**src/rtl/puf_pkg.sv**
```systemverilog
`default_nettype none
// +----------------------------------------------------------------------+
// | puf_pkg                                                               |
// | FSM state encoding and Galois LFSR polynomials for br_puf_ctrl.       |
// | Revision: 1.0                                                         |
// +----------------------------------------------------------------------+
package puf_pkg;

    typedef enum logic [2:0] {
        ST_IDLE   = 3'd0,
        ST_RST    = 3'd1,
        ST_SETTLE = 3'd2,
        ST_SAMPLE = 3'd3,
        ST_DECIDE = 3'd4,
        ST_DONE   = 3'd5
    } puf_state_e;

    localparam int c_lfsr_max_w = 128;

    // Right-shift Galois masks: bit (k-1) set for every x^k term, k >= 1.
    function automatic logic [c_lfsr_max_w-1:0] lfsr_taps(input int cw);
        logic [c_lfsr_max_w-1:0] t;
        t = '0;
        case (cw)
            8:       t[7:0]  = 8'hB8;
            16:      t[15:0] = 16'hB400;
            32:      t[31:0] = 32'h8020_0003;
            64:      t[63:0] = 64'hD800_0000_0000_0000;
            128:     t       = {1'b1, 98'd0, 29'h1400_0002};
            default: t       = '0;
        endcase
        return t;
    endfunction

    function automatic logic [c_lfsr_max_w-1:0] lfsr_step(input logic [c_lfsr_max_w-1:0] s,
                                                         input int cw);
        return (s >> 1) ^ (s[0] ? lfsr_taps(cw) : '0);
    endfunction

endpackage
`default_nettype wire

```
**src/rtl/puf_sync2.sv**
```systemverilog
`default_nettype none
// +----------------------------------------------------------------------+
// | puf_sync2                                                             |
// | Two-flop synchronizer, synchronous active-low reset.                  |
// | Revision: 1.0                                                         |
// +----------------------------------------------------------------------+
module puf_sync2 (
    input  logic clk,
    input  logic reset_n,
    input  logic d,
    output logic q
);

    logic r_meta;
    logic r_sync;

    always_ff @(posedge clk) begin
        if (!reset_n) begin
            r_meta <= 1'b0;
            r_sync <= 1'b0;
        end else begin
            r_meta <= d;
            r_sync <= r_meta;
        end
    end

    assign q = r_sync;

endmodule
`default_nettype wire

```
**src/rtl/br_puf_ctrl.sv**
```systemverilog
`default_nettype none
// +----------------------------------------------------------------------+
// | br_puf_ctrl                                                           |
// | Bistable-ring PUF controller: per-bit reset/settle/majority sampling. |
// | Revision: 1.0                                                         |
// +----------------------------------------------------------------------+
module br_puf_ctrl
    import puf_pkg::*;
#(
    parameter int CW         = 128,
    parameter int RW         = 32,
    parameter int NS         = 5,
    parameter int RST_CYC    = 8,
    parameter int SETTLE_CYC = 64
) (
    input  logic                      clk,
    input  logic                      reset_n,
    input  logic                      req_valid,
    output logic                      req_ready,
    input  logic [CW-1:0]             seed,
    output logic                      rsp_valid,
    input  logic                      rsp_ready,
    output logic [RW-1:0]             resp,
    output logic [$clog2(RW+1)-1:0]   unstable_cnt,
    output logic                      ring_reset,
    output logic [CW-1:0]             ring_c,
    input  logic                      ring_out
);

    localparam int c_cnt_max = (RST_CYC > SETTLE_CYC) ?
                               ((RST_CYC > NS) ? RST_CYC : NS) :
                               ((SETTLE_CYC > NS) ? SETTLE_CYC : NS);
    localparam int c_cnt_w  = $clog2(c_cnt_max + 1);
    localparam int c_ones_w = $clog2(NS + 1);
    localparam int c_idx_w  = (RW > 1) ? $clog2(RW) : 1;
    localparam int c_ucnt_w = $clog2(RW + 1);

    localparam logic [c_cnt_w-1:0]  c_rst_last    = c_cnt_w'(RST_CYC - 1);
    localparam logic [c_cnt_w-1:0]  c_settle_last = c_cnt_w'(SETTLE_CYC - 1);
    localparam logic [c_cnt_w-1:0]  c_ns_last     = c_cnt_w'(NS - 1);
    localparam logic [c_ones_w-1:0] c_ns_half     = c_ones_w'(NS / 2);
    localparam logic [c_ones_w-1:0] c_ns_all      = c_ones_w'(NS);
    localparam logic [c_idx_w-1:0]  c_idx_last    = c_idx_w'(RW - 1);

    if (!(CW == 8 || CW == 16 || CW == 32 || CW == 64 || CW == 128)) begin : g_bad_cw
        $error("br_puf_ctrl: CW must be 8, 16, 32, 64 or 128");
    end
    if (RW < 1) begin : g_bad_rw
        $error("br_puf_ctrl: RW must be at least 1");
    end
    if (NS < 1 || (NS % 2) == 0) begin : g_bad_ns
        $error("br_puf_ctrl: NS must be odd and at least 1");
    end
    if (RST_CYC < 1) begin : g_bad_rst
        $error("br_puf_ctrl: RST_CYC must be at least 1");
    end
    if (SETTLE_CYC < 2) begin : g_bad_settle
        $error("br_puf_ctrl: SETTLE_CYC must be at least 2");
    end

    puf_state_e            r_state;
    puf_state_e            w_state_next;
    logic [c_cnt_w-1:0]    r_cnt;
    logic [c_ones_w-1:0]   r_ones;
    logic [c_idx_w-1:0]    r_idx;
    logic [CW-1:0]         r_lfsr;
    logic [CW-1:0]         r_chal;
    logic [RW-1:0]         r_resp;
    logic [c_ucnt_w-1:0]   r_ucnt;

    logic                  w_ring_sync;
    logic [CW-1:0]         w_seed_nz;
    logic [127:0]          w_lfsr_wide;
    logic [CW-1:0]         w_lfsr_next;
    logic                  w_bit;
    logic                  w_unstable;
    logic                  w_last_bit;

    puf_sync2 u_sync (
        .clk     (clk),
        .reset_n (reset_n),
        .d       (ring_out),
        .q       (w_ring_sync)
    );

    assign w_seed_nz   = (seed == '0) ? CW'(1) : seed;
    assign w_lfsr_wide = lfsr_step(128'(r_lfsr), CW);
    assign w_lfsr_next = w_lfsr_wide[CW-1:0];
    assign w_bit       = (r_ones > c_ns_half);
    assign w_unstable  = (r_ones != '0) && (r_ones != c_ns_all);
    assign w_last_bit  = (r_idx == c_idx_last);

    always_ff @(posedge clk) begin
        if (!reset_n) begin
            r_state <= ST_IDLE;
            r_cnt   <= '0;
            r_ones  <= '0;
            r_idx   <= '0;
            r_lfsr  <= '0;
            r_chal  <= '0;
            r_resp  <= '0;
            r_ucnt  <= '0;
        end else begin
            r_state <= w_state_next;
            if ((w_state_next != r_state) || (r_state == ST_IDLE) || (r_state == ST_DONE)) begin
                r_cnt <= '0;
            end else begin
                r_cnt <= r_cnt + 1'b1;
            end
            case (r_state)
                ST_IDLE: begin
                    if (req_valid) begin
                        r_lfsr <= w_seed_nz;
                        r_chal <= w_seed_nz;
                        r_idx  <= '0;
                        r_ones <= '0;
                        r_resp <= '0;
                        r_ucnt <= '0;
                    end
                end
                ST_SAMPLE: r_ones <= r_ones + c_ones_w'(w_ring_sync);
                ST_DECIDE: begin
                    r_resp <= r_resp | (RW'(w_bit) << r_idx);
                    if (w_unstable) begin
                        r_ucnt <= r_ucnt + 1'b1;
                    end
                    r_lfsr <= w_lfsr_next;
                    r_ones <= '0;
                    // The challenge register only moves on the way into RST.
                    if (!w_last_bit) begin
                        r_idx  <= r_idx + 1'b1;
                        r_chal <= w_lfsr_next;
                    end
                end
                default: ;
            endcase
        end
    end

    always_comb begin
        w_state_next = r_state;
        case (r_state)
            ST_IDLE:   if (req_valid) w_state_next = ST_RST;
            ST_RST:    if (r_cnt == c_rst_last) w_state_next = ST_SETTLE;
            ST_SETTLE: if (r_cnt == c_settle_last) w_state_next = ST_SAMPLE;
            ST_SAMPLE: if (r_cnt == c_ns_last) w_state_next = ST_DECIDE;
            ST_DECIDE: w_state_next = w_last_bit ? ST_DONE : ST_RST;
            ST_DONE:   if (rsp_ready) w_state_next = ST_IDLE;
            default:   w_state_next = ST_IDLE;
        endcase
    end

    // DECIDE re-arms the ring reset so the challenge never changes under a free-running ring.
    always_comb begin
        req_ready  = 1'b0;
        rsp_valid  = 1'b0;
        ring_reset = 1'b1;
        ring_c     = '0;
        case (r_state)
            ST_IDLE:   req_ready = reset_n;
            ST_RST:    ring_c = r_chal;
            ST_SETTLE: begin
                ring_reset = 1'b0;
                ring_c     = r_chal;
            end
            ST_SAMPLE: begin
                ring_reset = 1'b0;
                ring_c     = r_chal;
            end
            ST_DECIDE: ring_c = r_chal;
            ST_DONE: begin
                rsp_valid = 1'b1;
                ring_c    = r_chal;
            end
            default: ;
        endcase
    end

    assign resp         = r_resp;
    assign unstable_cnt = r_ucnt;

endmodule
`default_nettype wire

```
**config.mk**
```make
export PLATFORM = asap7
export DESIGN_NAME = br_puf_ctrl
export DESIGN_NICKNAME = d
export VERILOG_FILES = /design/src/rtl/puf_pkg.sv /design/src/rtl/puf_sync2.sv /design/src/rtl/br_puf_ctrl.sv
export SDC_FILE = /design/constraint.sdc
export NUM_CORES = 1
export LEC_CHECK = 0
export BUFFER_PORTS_ARGS = -buffer_cell BUFx2_ASAP7_75t_R
export CORE_MARGIN = 1.5
export CORE_UTILIZATION = 40
export CORNER = TC
export CTS_BUF_LIST = BUFx2_ASAP7_75t_R BUFx4_ASAP7_75t_R BUFx8_ASAP7_75t_R
export DETAILED_ROUTE_END_ITERATION = 6
export GPL_TIMING_DRIVEN = 0
export PLACE_DENSITY = 0.66
export SLEW_MARGIN = 20
export SYNTH_ARGS = -nofsm -noshare
export SYNTH_HDL_FRONTEND = slang
export SYNTH_SLANG_ARGS = --single-unit
export TNS_END_PERCENT = 30
```
**constraint.sdc**
```tcl
# times in ps, capacitances in fF
create_clock -name clk -period 280 [get_ports clk]
set_input_delay 56 -clock clk [delete_from_list [all_inputs] [get_ports clk]]
set_output_delay 56 -clock clk [all_outputs]
set_load 0.5 [all_outputs]
```
==> results.yml, run 1 <==
synthesis:
  syn_area_per_cell_um2: 0.130
  ys_ff_latch: 314
  syn_nets: 1892
  synth_comb_area_leader: "compound AO/OA/AOI/OAI gates"
  synth-compound-area-share: 0.269
  synth_warnings: 1
  synth_area_um2: 229
  synth_fa_ha_area_frac: 0
  synth_xor_area_frac: 0.00771
  yosys.area_share.simple: 0.252
  synthCells: 1759
  synth_seq_area_share: 0.400
  ys_types: 29
power:
  p_comb_frac: 0.195
  p_total_mw: 3.31
  p_int_mw: 2.45
  power.leakage_nw: 265
  vdd_drop_max_uv: 3300
  p_switching_mw: 0.859
  swShare: 0.259
  seqPwrFrac: 0.463
  p_per_area_nw_per_um2: 11700
  pwr-share-clk: 0.341
floorplan:
  num_rows: 88
  die_w_um: 26.9
  io_pins: 302
  die_h_um: 26.9
  initial_core_util: 0.404
  core_um2: 567
  dieArea_um2: 725
cells_and_area:
  layout.nets: 2272
  design_area_um2: 284
  antenna_cells: 0
  postLayoutCoreUtil: 0.500
  drive_gt1_frac: 0.500
  final_common_cell: "DFFHQNx1"
  final_cells: 2338
  syn2layout_area_growth_pct: 23.9
  layout_common_cells: "DFFHQNx1 (312), BUFx2 (275), NAND2x1 (258), OA211x2 (258), NOR2x1 (187)"
  fill_cells: 2879
clocking:
  cts.sink_count: 314
  clock_latency_ps: 86
  cts_root_buf: "BUFx8"
  cts.path.max_buffers: 3
  cts_buffers: 41
  h-tree-depth: 2
  clk_pin_slew_worst_paths_ps: 14
  cts_tree: "done"
hold_path:
  hold_depth: 3
  hold_class: "in -> reg"
route:
  drtIter0Drc: 392
  via_per_inst: 7.87
  first_pass_iters: 4
  wl_m3_um: 3090
  drt-m2-wl_um: 2490
  wl_m4_um: 782
  vias: 18400
  drc: 0
  postRouteAntennaNets: 0
  wirelength_um: 6690
  wl_per_cell_um: 2.86
worst_setup_path:
  crit_type: "reg -> out"
  worstPathArrival_ps: 333
  critPathRequiredTime_ps: 224
  ff2ff_path_depth: 6
  crit_path_end_kind: "output pin"
  crit_fanout: 10
  start_kind: "flop"
timing:
  relSlewSlack: 0.782
  rsz0062_at_grt: "true"
  tns_ps: -20334
  period_share: 1.39
  fin_crit_ps: 389
  max_freq_mhz: 2570
  finalClockSkew_ps: 6.36
  worst_pin_slew_ps: 69.6
  setup_viol: 419
  maxSlewViolCount: 0
  whs_ps: 7.82
  fin_ws_ps: -109
  finalHoldViolations: 0
grt:
  grt_pass1_vias: 16800
  grt_use_total: 0.105
  grt_pass1_wl_um: 9660
  overflow: 0
  grt_max_degree: 12
outcome:
  status: "finished with violations"
  violations: "setup timing"
flow_run:
  maxCapViolCount: 0
place:
  gp_congestion: 0.600
  dp_hpwl_um: 4940
  port_buffers: 300
  numPlacedInstances: 2235
  dpl_cell_area_um2: 256
  dp_slack_ps: -101
==> power by group through the flow <==
stage	Clock (mW)	Combinational [mW]	Sequential (mW)
final	1.13	0.647	1.53
after CTS	1.14	0.605	1.53
after floorplan	0	0.425	1.56
after global routing	1.19	0.675	1.54
after global placement	0	0.547	1.56
after detailed placement	0	0.552	1.56
==> repair_timing <==
| item | in CTS | in global routing |
|---|---|---|
| hold buffers | 1 | 0 |
| endpoints found under the setup margin | 429 | 431 |
| resized for setup | 159 | 211 |
| pin swaps | 0 | 19 |
| setup buffers | 14 | 12 |
| cloned | 7 | 6 |
| endpoints found under the hold margin | 1 | 0 |
==> state kept, by name (all words and copies together) (netlist names) <==
name	flops
u_sync.q	1
r_lfsr	128
r_state	3
r_idx	5
r_cnt	7
r_ones	3
unstable_cnt	6
r_chal	128
resp	32
u_sync.r_meta	1
==> routing by layer <==
metal,global-route usage,vias to the layer above,part of all wire
M3,0.203,1290,0.46
M6,0,2,0
M4,0.0406,252,0.12
M5,0.0349,2,0.049
M1,-,6896,-
M2,0.237,9947,0.37
M7,0,-,0
==> Yosys cell counts (all sizes together) <==
cell type,instances,area share
AO32,21,0.011
OR3,9,0.0034
AND4,8,0.0036
NOR2,270,0.10
OA211,258,0.13
XNOR2,4,0.0028
OAI21,5,0.0025
AND2,26,0.010
OR5,18,0.0092
INV,59,0.011
AO221,2,0.0013
BUF,154,0.060
OR2,4,0.0015
XOR2,7,0.0049
OA21,133,0.059
NAND2,260,0.099
AND5,1,0.00051
OAI22,12,0.0076
OR4,27,0.012
AOI211,1,0.00076
AND3,23,0.0088
DFFHQN,314,0.40
AO21,140,0.054
AOI21,3,0.0015
==> layout make-up <==
cell class / instances / area (um2) / share of cell area
multi-input combinational: 1232 / 126 / 0.445
sequential: 314 / 91.6 / 0.323
timing repair buffer: 339 / 29.8 / 0.105
buffer: 152 / 18.3 / 0.0644
clock buffer: 60 / 9.48 / 0.0334
tap: 176 / 5.13 / 0.0181
inverter: 59 / 2.60 / 0.00915
clock inverter: 6 / 0.350 / 0.00123
==> critical path: stages (launching register included) <==
cell      delay [ps]
DFFHQNx1          53
BUFx6f            23
AND3x4            26
AO21x2            37
BUFx12f           25
BUFx12f           23
BUFx12f           21
NOR2x1            13
BUFx3             18
==> cell families (layout without fill, tap and decap cells) <==
logic type,after synthesis,after routing
buffers and inverters,213,616
AND/OR/NAND/NOR,646,646
AO/OA/AOI/OAI,575,575
flip-flops,314,314
XOR/XNOR,11,11
==> worst paths after layout <==
check,startpoint,endpoint,slack [ps]
worst max-delay path,r_state[1]$_SDFF_PN0_,ring_c[103],-109
worst max register to register,r_idx[1]$_SDFFE_PN0P_,r_chal[100]$_SDFFE_PN0P_,-44
worst min register to register,u_sync.r_meta$_SDFF_PN0_,u_sync.q$_SDFF_PN0_,45
worst min-delay path,ring_out,u_sync.r_meta$_SDFF_PN0_,8
No activity file was read; power rests on OpenSTA's default activity.
==> inputs of run 2 (changes only) <==
- clock period: 280 -> 340 ps (I/O delays scaled with it)
==> run 2 against run 1 <==
Largest cell class unchanged. Cell area decreased by 3.1%. Flip-flop and latch count unchanged. Clock power decreased by 18%. Setup slack improved by 58 ps. The run still ends with setup timing unresolved. Sequential share of layout area increased by 1.0 points. Sequential power decreased by 18%. Critical path depth decreased by 1. Clock skew increased by 0.23 ps. Critical path type unchanged. Utilization decreased by 1.6 points. Non-clock buffer count decreased by 19. First-iteration DRC count decreased by 16%.
==> results.yml, run 2 (synthesis results as in run 1) <==
outcome:
  status: "finished with violations"
  violations: "setup timing"
power:
  power.leakage_nw: 253
  swShare: 0.257
  vdd_drop_max_uv: 2590
  p_comb_frac: 0.184
  seqPwrFrac: 0.470
  p_per_area_nw_per_um2: 9750
  p_switching_mw: 0.687
  p_int_mw: 1.99
  pwr-share-clk: 0.346
floorplan:
  num_rows: 88
  initial_core_util: 0.404
  die_w_um: 26.9
  core_um2: 567
  die_h_um: 26.9
  io_pins: 302
  dieArea_um2: 725
timing:
  tns_ps: -5558
  finalHoldViolations: 0
  rsz0062_at_grt: "true"
  maxSlewViolCount: 0
  period_share: 1.15
  setup_viol: 128
  relSlewSlack: 0.771
  max_freq_mhz: 2560
  fin_crit_ps: 391
  finalClockSkew_ps: 6.59
  fin_ws_ps: -51.0
  worst_pin_slew_ps: 73.3
place:
  dp_hpwl_um: 4920
  numPlacedInstances: 2235
  port_buffers: 300
  gp_congestion: 0.617
grt:
  overflow: 0
  use_m4: 0.0402
  grt_pass1_wl_um: 9710
  grt_pass1_vias: 16900
  grt_max_degree: 12
  grt-busiest-layer: "M2"
  grt_use_total: 0.105
  grtUsagem2: 0.238
  m3_usage: 0.202
worst_setup_path:
  worstPathArrival_ps: 323
  crit_type: "reg -> out"
  crit_fanout: 8
  crit_path_end_kind: "output pin"
  cpMostUsedCell: "BUFx12f"
  cpPeakStageDelay_ps: 65
  start_kind: "flop"
  slowest_stage: "DFFHQNx1"
  critPathRequiredTime_ps: 272
  path_cells: "INVx2 -> BUFx6f -> AO21x2 -> BUFx12f -> BUFx12f -> NOR2x1 -> BUFx3"
cells_and_area:
  final_common_cell: "DFFHQNx1"
  antenna_cells: 0
  layout.nets: 2252
  drive_gt1_frac: 0.465
  layout_common_cells: "DFFHQNx1 (314), BUFx2 (296), NAND2x1 (260)"
  final_cells: 2320
  syn2layout_area_growth_pct: 20.0
route:
  vias: 18100
  via_per_inst: 7.82
  postRouteAntennaNets: 0
  wl_per_cell_um: 2.83
  drtIter0Drc: 331
  wirelength_um: 6570
  first_pass_iters: 4
  drc: 0
clocking:
  cts.path.max_buffers: 3
  cts.sink_count: 314
  clock_latency_ps: 85
  cts_tree: "done"
  clk_pin_slew_worst_paths_ps: 15
  cts_root_buf: "BUFx8"
  cts_buffers: 40
  h-tree-depth: 2
flow_run:
  maxCapViolCount: 0
hold_path:
  hold_class: "in -> reg"
run 2: through the flow:
stage,setup slack (ps),hold WS [ps],power (mW),area [um2],utilization
finish,-51.0,19.3,2.68,275,0.484
global route,-64.8,13.6,2.75,275,0.484
CTS,-54.3,14.3,2.69,274,0.484
detailed placement,-49.6,50.9,1.74,256,0.451
global placement,-46.1,51.4,1.74,256,0.451
floorplan,33.5,48.9,1.63,229,-
run 2: per-layer routing:
metal  wire [um]  part of all wire
M2          2520              0.38
M3          2990              0.45
M4           727              0.11
M5           332             0.051
M6             0                 0
M7             4           0.00061
run 2: cell type report:
type,count,area (um2)
inverter,59,2.61
tap,176,5.13
multi-input combinational,1232,122
sequential,314,91.6
timing repair buffer,318,26.4
clock buffer,63,9.49
clock inverter,4,0.306
buffer,154,16.9
fill,2934,292
run 2: final timing paths:
kind,from,to,depth (start not counted),slack (ps)
worst min register to register,u_sync.r_meta$_SDFF_PN0_,u_sync.q$_SDFF_PN0_,1,46
worst max-delay path,r_state[2]$_SDFF_PN0_,ring_c[61],7,-51
worst max register to register,r_idx[3]$_SDFFE_PN0P_,r_chal[108]$_SDFFE_PN0P_,6,1
worst min-delay path,ring_out,u_sync.r_meta$_SDFF_PN0_,3,19
run 2: power by group through the flow:
stage               logic [mW]  registers (mW)  clock network [mW]
floorplan                0.348            1.28                   0
global placement         0.448            1.29                   0
detailed placement       0.451            1.29                   0
CTS                      0.493            1.26               0.936
global route             0.516            1.26               0.975
finish                   0.494            1.26               0.927
run 2: critical path: cells and delay by family, from the launching register on:
| family | cells | cell delay (ps) |
|---|---|---|
| AO/OA/AOI/OAI | 1 | 36 |
| buffers and inverters | 5 | 111 |
| flip-flops | 1 | 65 |
| AND/OR/NAND/NOR | 1 | 11 |
run 2: repair_timing:
| item | in CTS | in global routing |
|---|---|---|
| endpoints found under the setup margin | 167 | 333 |
| hold buffers | 1 | 0 |
| gates cloned | 6 | 0 |
| setup buffers | 10 | 1 |
| gates resized for setup | 223 | 18 |
| hold endpoints to repair | 1 | 0 |
| pin swaps | 2 | 1 |
==> inputs of run 3 (changes only) <==
- CORE_ASPECT_RATIO: default -> 1.4
==> run 3 against run 2 <==
The flow still finishes with violations (setup timing). Largest cell class unchanged. Highest routed layer is now M5. Critical path depth grew 1. Register-to-register slack is essentially flat. Fmax shrank 2.9%.
==> results.yml, run 3 (synthesis results as in run 1) <==
outcome:
  status: "finished with violations"
  violations: "setup timing"
floorplan:
  num_rows: 104
  die_h_um: 31.3
  io_pins: 302
  initial_core_util: 0.404
  dieArea_um2: 727
  core_um2: 567
  die_w_um: 23.2
clocking:
  h-tree-depth: 2
  cts_root_buf: "BUFx8"
  cts_tree: "done"
  cts_buffers: 39
  clock_latency_ps: 87
  cts.sink_count: 314
  clk_pin_slew_worst_paths_ps: 15
  cts.path.max_buffers: 3
worst_setup_path:
  cpPeakStageDelay_ps: 57
  path_cells: "BUFx3 -> AND3x4 -> AO21x2 -> BUFx6f -> BUFx12f -> BUFx12f -> NOR2x1 -> BUFx3"
  critPathRequiredTime_ps: 272
  start_kind: "flop"
  crit_path_end_kind: "output pin"
  crit_type: "reg -> out"
  slowest_stage: "DFFHQNx1"
  worstPathArrival_ps: 335
  ff2ff_path_depth: 6
  crit_fanout: 8
timing:
  period_share: 1.18
  setup_viol: 128
  fin_crit_ps: 403
  tns_ps: -6542
  fin_ws_ps: -62.8
  max_freq_mhz: 2480
  rsz0062_at_grt: "true"
  finalClockSkew_ps: 6.99
  whs_ps: 20.5
  maxSlewViolCount: 0
  finalHoldViolations: 0
  worst_pin_slew_ps: 72.7
  relSlewSlack: 0.773
grt:
  grt_pass1_wl_um: 9670
  grt_pass1_vias: 16700
  grt_max_degree: 12
  overflow: 0
  grt_use_total: 0.107
hold_path:
  hold_depth: 3
  hold_class: "in -> reg"
cells_and_area:
  layout_common_cells: "DFFHQNx1 (312), BUFx2 (283), NAND2x1 (259)"
  layout.nets: 2260
  drive_gt1_frac: 0.484
  final_common_cell: "DFFHQNx1"
  antenna_cells: 0
  syn2layout_area_growth_pct: 22.0
place:
  port_buffers: 300
  dp_slack_ps: -43.1
  dp_hpwl_um: 5030
  gp_congestion: 0.579
route:
  drc: 0
  drtIter0Drc: 394
  wl_per_cell_um: 2.82
  vias: 18000
  via_per_inst: 7.62
  wirelength_um: 6650
  first_pass_iters: 4
  postRouteAntennaNets: 0
power:
  power.leakage_nw: 258
  p_per_area_nw_per_um2: 9560
  vdd_drop_max_uv: 3900
  p_total_mw: 2.67
flow_run:
  maxCapViolCount: 0
==> run 3: changes by cell type in the layout (fill, tap and decap cells not counted), sizes merged <==
cell / delta
BUF: +6
INV: +3
==> run 3: where the power goes <==
group | leakage (nW) | internal (mW) | total [mW] | switching, mW
combinational | 175 | 0.286 | 0.509 | 0.224
sequential | 70.8 | 1.19 | 1.26 | 0.0700
clock | 12.3 | 0.497 | 0.901 | 0.404
total | 258 | 1.97 | 2.67 | 0.698
==> run 3: worst max-delay path, delay by kind of cell, from the launching register on <==
| kind | cells | cell delay [ps] |
|---|---|---|
| flip-flops | 1 | 57 |
| buffers and inverters | 5 | 115 |
| AO/OA/AOI/OAI | 1 | 32 |
| AND/OR/NAND/NOR | 2 | 34 |
==> run 3: repair_timing <==
| action | 4_1_cts | 5_1_grt |
|---|---|---|
| endpoints found under the setup margin | 148 | 378 |
| hold buffers | 1 | 0 |
| hold endpoints to repair | 1 | 0 |
| setup buffers | 9 | 6 |
| resized for setup | 241 | 60 |
| pin swaps | 0 | 2 |
| cloned | 8 | 3 |
==> run 3: per-stage QoR <==
stage	utilization	cells	area [um2]
2_1_floorplan	-	1759	229
3_5_place_dp	0.453	2267	257
5_1_grt	0.492	2361	279
3_3_place_gp	0.453	2267	257
6_report	0.492	2361	279
4_1_cts	0.486	2352	276
==> run 3: cell type report <==
| class | count | area, um2 |
|---|---|---|
| Inverter | 59 | 2.60 |
| Clock inverter | 7 | 0.496 |
| Clock buffer | 60 | 8.97 |
| Fill cell | 3030 | 288 |
| Buffer | 154 | 17.0 |
| Sequential cell | 314 | 91.6 |
| Timing Repair Buffer | 327 | 28.1 |
| Multi-Input combinational cell | 1232 | 124 |
| Tap cell | 208 | 6.07 |
==> run 3: path summary, 6_finish.rpt <==
check | from | endpoint | slack (ps)
worst min register to register | u_sync.r_meta$_SDFF_PN0_ | u_sync.q$_SDFF_PN0_ | 46
worst min-delay path | ring_out | u_sync.r_meta$_SDFF_PN0_ | 20
worst max register to register | r_idx[3]$_SDFFE_PN0P_ | r_chal[107]$_SDFFE_PN0P_ | 2
worst max-delay path | r_state[2]$_SDFF_PN0_ | ring_c[109] | -63
==> run 3: layer usage <==
layer	vias to the layer above	GRT usage	routed length (um)
M1	6875	-	-
M2	9681	0.231	2410
M3	1207	0.221	3240
M4	220	0.0354	705
M5	0	0.0311	297
M6	0	0	0
M7	-	0	0
